===== config.mk =====
export PLATFORM = asap7
export DESIGN_NAME = rx_frame_decoder
export DESIGN_NICKNAME = d
export VERILOG_FILES = /design/src/rtl/rx_frame_decoder.sv
export SDC_FILE = /design/constraint.sdc
export NUM_CORES = 1
export LEC_CHECK = 0
export BUFFER_PORTS_ARGS = -buffer_cell BUFx4_ASAP7_75t_R
export CORE_ASPECT_RATIO = 0.7
export CORE_MARGIN = 2
export CORE_UTILIZATION = 64
export CORNER = BC
export DETAILED_ROUTE_END_ITERATION = 16
export PLACE_DENSITY = 0.87
export SLEW_MARGIN = 20
export SYNTH_ARGS = -nofsm -noshare
export SYNTH_HDL_FRONTEND = slang
export SYNTH_SLANG_ARGS = --single-unit

===== constraint.sdc =====
# times in ps, capacitances in fF
create_clock -name clk -period 690 [get_ports clk]
set_clock_uncertainty 5 [all_clocks]
set_input_delay 0 -clock clk [delete_from_list [all_inputs] [get_ports clk]]
set_output_delay 0 -clock clk [all_outputs]
set_load 10 [all_outputs]

===== src/rtl/rx_frame_decoder.sv =====
// rx_frame_decoder: two-wire ordered-transition receiver.
// Decodes symbols, assembles words, valid/ready output stage.
module rx_frame_decoder #(
   parameter  int DATA_W      = 8,
   parameter  int SYNC_STAGES = 2,
   parameter  int ERR_W       = 8,
   localparam int CW          = $clog2(DATA_W+1)
) (
   input  logic              clk,
   input  logic              reset,
   input  logic              ZERO_IN,
   input  logic              ONE_IN,
   output logic              link_ack,
   output logic [DATA_W-1:0] out_data,
   output logic [CW-1:0]     out_nbits,
   output logic              out_last,
   output logic              out_valid,
   input  logic              out_ready,
   output logic              in_frame,
   output logic              sym_x0,
   output logic              err,
   output logic [ERR_W-1:0]  err_count
);

   typedef enum logic [3:0] {
      ST_IDLE, ST_Z1, ST_O1, ST_ZO, ST_OZ,
      ST_ZO_ODN, ST_ZO_ZDN, ST_OZ_ODN, ST_OZ_ZDN
   } st_e;

   typedef enum logic [2:0] {
      SYM_ZERO, SYM_ONE, SYM_FS, SYM_X0, SYM_FE, SYM_FD
   } sym_e;

   logic [SYNC_STAGES-1:0] zs_q, os_q;
   logic                   zp_q, op_q;
   logic                   z, o, zr, zf, orr, of, both, rise;

   st_e                    st_q, st_d;
   logic                   wait_q, wait_d;
   logic                   done, derr;
   sym_e                   dsym;

   logic                   pend_q, pend_d;
   sym_e                   psym_q;
   logic [DATA_W-1:0]      acc_q, acc_d, bit_acc;
   logic [CW-1:0]          cnt_q, cnt_d;
   logic                   inf_q, inf_d;
   logic                   perr, px0;

   logic [DATA_W-1:0]      od_q, od_d;
   logic [CW-1:0]          on_q, on_d;
   logic                   ol_q, ol_d;
   logic                   ov_q, ov_d;
   logic                   err_q, x0_q;
   logic [ERR_W-1:0]       ec_q;
   logic                   free;

   assign z    = zs_q[SYNC_STAGES-1];
   assign o    = os_q[SYNC_STAGES-1];
   assign zr   = z & ~zp_q;
   assign zf   = ~z & zp_q;
   assign orr  = o & ~op_q;
   assign of   = ~o & op_q;
   assign both = (z ^ zp_q) & (o ^ op_q);
   assign rise = zr | orr;

   // Input synchronisers and previous-sample registers for edge detection
   always_ff @(posedge clk or negedge reset) begin
      if (!reset) begin
         zs_q <= '0;
         os_q <= '0;
         zp_q <= 1'b0;
         op_q <= 1'b0;
      end else begin
         zs_q <= {zs_q[SYNC_STAGES-2:0], ZERO_IN};
         os_q <= {os_q[SYNC_STAGES-2:0], ONE_IN};
         zp_q <= z;
         op_q <= o;
      end
   end

   // Decoder state; after any wire error we ignore the link until 00
   always_ff @(posedge clk or negedge reset) begin
      if (!reset) begin
         st_q   <= ST_IDLE;
         wait_q <= 1'b0;
      end else begin
         st_q   <= st_d;
         wait_q <= wait_d;
      end
   end

   // Next-state decode from the order of rise/fall events
   always_comb begin
      st_d   = st_q;
      wait_d = wait_q;
      done   = 1'b0;
      derr   = 1'b0;
      dsym   = SYM_ZERO;
      if (rise && pend_q) begin
         derr   = 1'b1;
         wait_d = 1'b1;
         st_d   = ST_IDLE;
      end else if (wait_q) begin
         if (!z && !o) wait_d = 1'b0;
      end else if (both) begin
         derr   = 1'b1;
         wait_d = 1'b1;
         st_d   = ST_IDLE;
      end else begin
         unique case (st_q)
            ST_IDLE: begin
               if (zr)       st_d = ST_Z1;
               else if (orr) st_d = ST_O1;
            end
            ST_Z1: begin
               if (zf) begin
                  done = 1'b1;
                  dsym = SYM_ZERO;
                  st_d = ST_IDLE;
               end else if (orr) st_d = ST_ZO;
            end
            ST_O1: begin
               if (of) begin
                  done = 1'b1;
                  dsym = SYM_ONE;
                  st_d = ST_IDLE;
               end else if (zr) st_d = ST_OZ;
            end
            ST_ZO: begin
               if (of)      st_d = ST_ZO_ODN;
               else if (zf) st_d = ST_ZO_ZDN;
            end
            ST_OZ: begin
               if (of)      st_d = ST_OZ_ODN;
               else if (zf) st_d = ST_OZ_ZDN;
            end
            ST_ZO_ODN, ST_OZ_ODN: begin
               if (zf) begin
                  done = 1'b1;
                  dsym = (st_q == ST_ZO_ODN) ? SYM_FS : SYM_FE;
                  st_d = ST_IDLE;
               end else if (orr) begin
                  derr   = 1'b1;
                  wait_d = 1'b1;
                  st_d   = ST_IDLE;
               end
            end
            ST_ZO_ZDN, ST_OZ_ZDN: begin
               if (of) begin
                  done = 1'b1;
                  dsym = (st_q == ST_ZO_ZDN) ? SYM_X0 : SYM_FD;
                  st_d = ST_IDLE;
               end else if (zr) begin
                  derr   = 1'b1;
                  wait_d = 1'b1;
                  st_d   = ST_IDLE;
               end
            end
            default: st_d = ST_IDLE;
         endcase
      end
   end

   assign free    = !ov_q || out_ready;
   assign bit_acc = acc_q | (DATA_W'(psym_q == SYM_ONE) << cnt_q);

   // Symbol processing, stalled only when a word must load into a busy output
   always_comb begin
      pend_d = pend_q;
      acc_d  = acc_q;
      cnt_d  = cnt_q;
      inf_d  = inf_q;
      perr   = 1'b0;
      px0    = 1'b0;
      od_d   = od_q;
      on_d   = on_q;
      ol_d   = ol_q;
      ov_d   = ov_q & ~out_ready;
      if (pend_q) begin
         pend_d = 1'b0;
         unique case (psym_q)
            SYM_FS: begin
               perr  = inf_q;
               inf_d = 1'b1;
               acc_d = '0;
               cnt_d = '0;
            end
            SYM_ZERO, SYM_ONE: begin
               if (!inf_q) begin
                  perr = 1'b1;
               end else if (cnt_q != CW'(DATA_W-1)) begin
                  acc_d = bit_acc;
                  cnt_d = cnt_q + CW'(1);
               end else if (free) begin
                  od_d  = bit_acc;
                  on_d  = CW'(DATA_W);
                  ol_d  = 1'b0;
                  ov_d  = 1'b1;
                  acc_d = '0;
                  cnt_d = '0;
               end else begin
                  pend_d = 1'b1;
               end
            end
            SYM_FE: begin
               if (!inf_q) begin
                  perr = 1'b1;
               end else if (free) begin
                  od_d  = acc_q;
                  on_d  = cnt_q;
                  ol_d  = 1'b1;
                  ov_d  = 1'b1;
                  inf_d = 1'b0;
                  acc_d = '0;
                  cnt_d = '0;
               end else begin
                  pend_d = 1'b1;
               end
            end
            SYM_FD: begin
               perr  = !inf_q;
               inf_d = 1'b0;
               acc_d = '0;
               cnt_d = '0;
            end
            SYM_X0:  px0 = 1'b1;
            default: pend_d = 1'b0;
         endcase
      end
      if (done) pend_d = 1'b1;
   end

   // Pending symbol, frame accumulator and output register
   always_ff @(posedge clk or negedge reset) begin
      if (!reset) begin
         pend_q <= 1'b0;
         psym_q <= SYM_ZERO;
         acc_q  <= '0;
         cnt_q  <= '0;
         inf_q  <= 1'b0;
         od_q   <= '0;
         on_q   <= '0;
         ol_q   <= 1'b0;
         ov_q   <= 1'b0;
      end else begin
         pend_q <= pend_d;
         if (done) psym_q <= dsym;
         acc_q  <= acc_d;
         cnt_q  <= cnt_d;
         inf_q  <= inf_d;
         od_q   <= od_d;
         on_q   <= on_d;
         ol_q   <= ol_d;
         ov_q   <= ov_d;
      end
   end

   // Error / X0 pulses and saturating error counter
   always_ff @(posedge clk or negedge reset) begin
      if (!reset) begin
         err_q <= 1'b0;
         x0_q  <= 1'b0;
         ec_q  <= '0;
      end else begin
         err_q <= derr | perr;
         x0_q  <= px0;
         if ((derr | perr) && ec_q != '1) ec_q <= ec_q + ERR_W'(1);
      end
   end

   assign link_ack  = pend_q;
   assign out_data  = od_q;
   assign out_nbits = on_q;
   assign out_last  = ol_q;
   assign out_valid = ov_q;
   assign in_frame  = inf_q;
   assign sym_x0    = x0_q;
   assign err       = err_q;
   assign err_count = ec_q;

endmodule


==> results.cfg, run 1 <==
[clock_network]
cts_tree = built
cts_root_buf = BUFx2
clk_latency_ps = 44
clock_path_buffers = 2
clkSinkCount = 52
cts_setup_buffers = 0
post_cts_resized = 0
htree_levels = 2
cts_buffers = 5
cts.hold.buffers_added = 14
clkSlewWorstSetupHoldPaths_ps = 35

[worst_setup_path]
critical_path.top_delay_family = flip-flops
cp.required_ps = 717
arrival_ps = 296
worstSetupEndpointType = register
cp_max_fo = 11
timing.reg2reg.setup_slack_ps = 421
crit_chain = INVx1, AND3x1, OA211x2, OA31x2, OA22x2, AND3x1, XNOR2x2
critical_path_buf_inv_count = 1
path_class = reg2reg
path_common_cell = AND3x1
cpPeakStageDelay_ps = 71
start_kind = register
slowest_stage = DFFASRHQNx1

[synthesis]
synthTopCellsByCount = 52 x DFFASRHQNx1, 45 x INVx1, 20 x AO21x1
synth_ff_type = DFFASRHQNx1
yosysWarnings = 1
synth_area_sq_um = 42.52
synth_most_common_cell = DFFASRHQNx1
synth_top_area_cell = DFFASRHQNx1
ys_seq_area_frac = 0.4636
synth_top_area_frac = 0.4636
synth_cell_types = 37
netlist_instances = 300
ys_ff_latch = 52
synthArstFlopShare = 1.000
synth.avg_cell_area_sq_um = 0.1417
synth_top_cells_by_area = DFFASRHQNx1 46%, INVx1 4.6%, AO21x1 4.1%, AND3x1 3.7%, OA21x2 3.6%

[power]
total_power_w = 0.0004549
leakage_nw = 26.21
power.density_nw_per_um2 = 9223
ir_worst_vdd_mv = 2.270

[sta]
setup_viol = 0
fin_crit_sh = 0.3894
rsz0062_at_grt = false
maxSlewHeadroom = 0.4291
max_freq_ghz = 3.722
min_period_ps = 268.7
finalMaxSlewViolations = 0
setup_tns_ps = 0
setup_slack_ps = 421.3
fin_hold_ws_ps = -3.411
tightestPinTransition_ps = 182.7
timing.final.hold_violations = 2

[routing]
wl_um = 826
wl_per_cell_um = 1.886
drt-m2-wl_um = 299
dr.first_iter.drc_count = 196
routed-wl-m4_um = 137
dr_wl_m3_um = 377
vias = 3159
vias_per_cell = 7.212
ant_nets = 0
drc = 0
firstDrtPassIters = 4

[grt]
overflow = 0
grt_pass1_vias = 2760
grt_max_degree = 53
grt_pass1_wl_um = 1356
grtUsageTotal = 0.06866

[floorplan]
row_count = 24
io_pins = 31
die_w_um = 13.74
core_area_sq_um = 62.64
initial_core_util = 0.6788
die_y_um = 10.82
die-area_sq_um = 148.7

[min_path]
hold_class = in2async

[final_layout]
fillers = 288
final_util = 0.7875
drive_above_1_share = 0.3000
areaGrowthSynthToFinish_pct = 16.02
diodes = 0
nNetsFinal = 394

[placement]
gp_congestion = 0.6226
pre_cts_ws_ps = 430.3
port_buffers = 30
dp_hpwl_um = 605

[flow_run]
cap_violations = 0

[outcome]
outcome = finished, violations left
violations = negative hold slack
-- layout make-up --
class	instances	area [sq um]	area share
well taps	48	1.400	0.02838
repair buffers	44	4.082	0.08277
clock inverters	2	0.1750	0.003547
multi-input cells	185	19.03	0.3858
flip-flops and latches	52	19.71	0.3996
inverters	49	2.216	0.04493
clock buffers	6	0.4374	0.008868
tie cells	52	2.274	0.04611
-- placed cells by master, fill, tap and decap left out, drive strengths merged --
| master | count |
|---|---|
| DFFASRHQN | 52 |
| TIEHI | 52 |
| INV | 51 |
| BUF | 50 |
| AO21 | 23 |
| AND3 | 18 |
| NOR2 | 15 |
| OA21 | 15 |
| OR3 | 14 |
| OA211 | 13 |
| NAND2 | 13 |
| AOI21 | 13 |
| AND2 | 13 |
| OR4 | 8 |
| OAI21 | 6 |
| AO32 | 6 |
| OR2 | 4 |
| XNOR2 | 4 |
| AND4 | 4 |
| AND5 | 3 |
| OR5 | 3 |
| XOR2 | 2 |
| AOI211 | 2 |
| AO33 | 1 |
| AOI22 | 1 |
| OA31 | 1 |
| OA33 | 1 |
| AO22 | 1 |
| OA22 | 1 |
-- power by group --
group / total [W] / switching [W] / internal, W / leakage, nW
logic: 0.000234 / 0.000136 / 0.0000981 / 20.1
registers: 0.000169 / 0.0000410 / 0.000128 / 5.70
clock network: 0.0000525 / 0.0000384 / 0.0000141 / 0.391
total: 0.000455 / 0.000215 / 0.000240 / 26.2
-- kinds of logic after synthesis --
| family | synth area share |
|---|---|
| other | 0.001029 |
| AOI/OAI and AO/OA | 0.2188 |
| buffers and inverters | 0.08779 |
| DFF | 0.4636 |
| xor gates and xnor gates | 0.02263 |
| and+or+nand+nor | 0.2061 |
-- layer usage --
| layer | track usage | vias to the layer above | part of all wire |
|---|---|---|---|
| M5 | 0.01167 | 0 | 0.013 |
| M3 | 0.1263 | 311 | 0.46 |
| M1 | - | 1157 | - |
| M4 | 0.02660 | 23 | 0.17 |
| M2 | 0.1690 | 1668 | 0.36 |
| M7 | 0 | - | 0 |
| M6 | 0 | 0 | 0 |
-- registers in the layout, summed over array words and instances (netlist names), 2 cells and up --
signal,flops
out_nbits,4
cnt_q,4
psym_q,3
os_q,2
zs_q,2
acc_q,8
out_data,8
st_q,4
err_count,8
-- final timing paths --
path | cells after the start | from | to
max | 7 | st_q[2] | err_count[5]
min in group clk | 5 | out_ready | out_valid
max reg2reg | 7 | st_q[2] | err_count[5]
max in group asynchronous | 3 | reset | out_valid
min | 3 | reset | out_data[4]
min reg2reg | 1 | zs_q[0] | zs_q[1]
-- tightest hold or removal path: cells and delay by family --
family	cells	cell delay (ps)
buf+inv	3	82
-- stage by stage --
stage | std cells | hold slack (ps) | cell area, sq um
floorplan | 351 | -21.90 | 44.75
global placement | 416 | 1.259 | 47.69
detailed placement | 416 | 1.315 | 47.69
CTS | 438 | 5.289 | 49.32
global route | 438 | 1.587 | 49.32
finish | 438 | -3.411 | 49.32
(Power assumes the default switching activity.)
==> run 2: changes to the inputs <==
- CORE_UTILIZATION: 64 -> 54
- PLACE_DENSITY: 0.87 -> 0.78
- clock period: 690 -> 220 ps (I/O delays scaled with it)
==> results.cfg, run 2 (synthesis results as in run 1) <==
[final_layout]
stdcell_area_sq_um = 54.27
drive_above_1_share = 0.3884
areaGrowthSynthToFinish_pct = 27.64
mostFrequentLayoutCells = 52 x DFFASRHQNx1, 52 x TIEHIx1, 41 x INVx1, 36 x BUFx3, 30 x BUFx4
fillers = 389
nNetsFinal = 435
stdcell_count = 482
diodes = 0

[routing]
dr.first_iter.drc_count = 106
wl_um = 884
drc = 0
firstDrtPassIters = 4
wl_per_cell_um = 1.834
vias_per_cell = 6.919
vias = 3335
ant_nets = 0

[sta]
rsz0062_at_grt = true
fin_crit_sh = 1.048
setup_tns_ps = -53.50
setup_viol = 7
tightestPinTransition_ps = 186.9
max_freq_ghz = 4.338
setup_slack_ps = -10.51
min_period_ps = 230.5
timing.final.hold_violations = 0
maxSlewHeadroom = 0.4160
finalMaxSlewViolations = 0

[worst_setup_path]
reg2reg_to = st_q[1]
arrival_ps = 266
start_kind = register
crit_chain = BUFx6f, NAND2x1, OA33x2, AND4x1, OR3x1, AO32x2, OA211x2, AO21x2
ff2ff_path_depth = 8
timing.reg2reg.setup_slack_ps = -11
crit_end = st_q[1]
slowest_stage = DFFASRHQNx1
cpPeakStageDelay_ps = 56
cp_max_fo = 5
path_class = reg2reg
worstSetupStartpoint = zp_q
worstSetupEndpointType = register
r2r_start = zp_q
cp.required_ps = 256

[floorplan]
io_pins = 31
die_w_um = 14.61
die_y_um = 11.42
die-area_sq_um = 166.8
initial_core_util = 0.5751
row_count = 26
core_area_sq_um = 73.92

[outcome]
outcome = finished, violations left
violations = negative setup slack

[power]
clkPwrFrac = 0.107
ir_worst_vdd_mv = 12.98
power_frac_seq = 0.303
switching_share = 0.4504
power.switching_w = 0.0007052
power_frac_comb = 0.589
power.density_nw_per_um2 = 28850
leakage_nw = 31.51
intPower_w = 0.0008605

[grt]
overflow = 0
grtUsageTotal = 0.06373
grt_pass1_wl_um = 1431
grt_pass1_vias = 2866
grt_max_degree = 53

[clock_network]
clkSlewWorstSetupHoldPaths_ps = 35
cts_buffers = 5
clock_path_buffers = 2
clkSinkCount = 52
cts_tree = built
htree_levels = 2
clk_latency_ps = 43
cts_root_buf = BUFx2

[placement]
dp_hpwl_um = 669.5
gp_congestion = 0.5829
dp_cells = 456
place_area_sq_um = 51.79
port_buffers = 30

[flow_run]
cap_violations = 0

[min_path]
hold_class = in2async
[run 2: stage by stage]
stage | total power [W] | utilization | hold WS, ps | worst slack (ps)
4_1_cts | 0.001546 | 0.7247 | 0.1462 | -6.223
6_report | 0.001566 | 0.7341 | 3.003 | -10.51
5_1_grt | 0.001615 | 0.7341 | 2.009 | -11.59
3_3_place_gp | 0.001356 | 0.7006 | 1.280 | -1.732
3_5_place_dp | 0.001368 | 0.7006 | 1.402 | -7.221
2_1_floorplan | 0.001154 | - | -21.90 | -3.279
[run 2: metal layers]
layer | track usage | up-vias | wire length (um) | part of all wire
M1 | - | 1238 | - | -
M2 | 0.1688 | 1795 | 355 | 0.40
M3 | 0.1110 | 260 | 400 | 0.45
M4 | 0.02358 | 36 | 111 | 0.13
M5 | 0.009297 | 6 | 15 | 0.017
M6 | 0 | 0 | 1 | 0.0011
M7 | 0 | - | 0 | 0
[run 2: power groups by stage]
stage	combinational [W]	sequential [W]	clock [W]
floorplan	0.000678	0.000475	0
global placement	0.000875	0.000482	0
detailed placement	0.000885	0.000483	0
CTS	0.000901	0.000474	0.000170
global route	0.000953	0.000481	0.000182
finish	0.000923	0.000475	0.000168
[run 2: repair_timing]
action	CTS	global route
setup endpoints to repair	8	19
endpoints found under the hold margin	57	2
gates resized for setup	0	7
pin swaps	8	6
hold buffers	12	2
setup buffers	3	2
[run 2: final cells by class]
| type | instances | area (sq um) | area share |
|---|---|---|---|
| Clock buffer | 6 | 0.5395 | 0.009941 |
| Clock inverter | 1 | 0.1021 | 0.001881 |
| Inverter | 49 | 2.304 | 0.04245 |
| Multi-Input combinational cell | 185 | 19.86 | 0.3659 |
| Sequential cell | 52 | 19.71 | 0.3632 |
| Tap cell | 52 | 1.516 | 0.02794 |
| Tie cell | 52 | 2.274 | 0.04191 |
| Timing Repair Buffer | 85 | 7.961 | 0.1467 |
[run 2: critical path, delay by kind of cell (launching register included)]
| family | cells | cell delay, ps |
|---|---|---|
| AOI/OAI and AO/OA | 4 | 103 |
| buffers and inverters | 1 | 19 |
| DFF | 1 | 56 |
| and+or+nand+nor | 3 | 43 |
[run 2: worst min path at each step]
stage	to	slack, ps	depth (start not counted)
6_report	st_q[0]	3	3
3_3_place_gp	zs_q[0]	1	1
5_1_grt	out_valid	2	5
4_1_cts	zs_q[0]	0.1	5
2_1_floorplan	acc_q[0]	-22	0
3_5_place_dp	os_q[0]	1	1
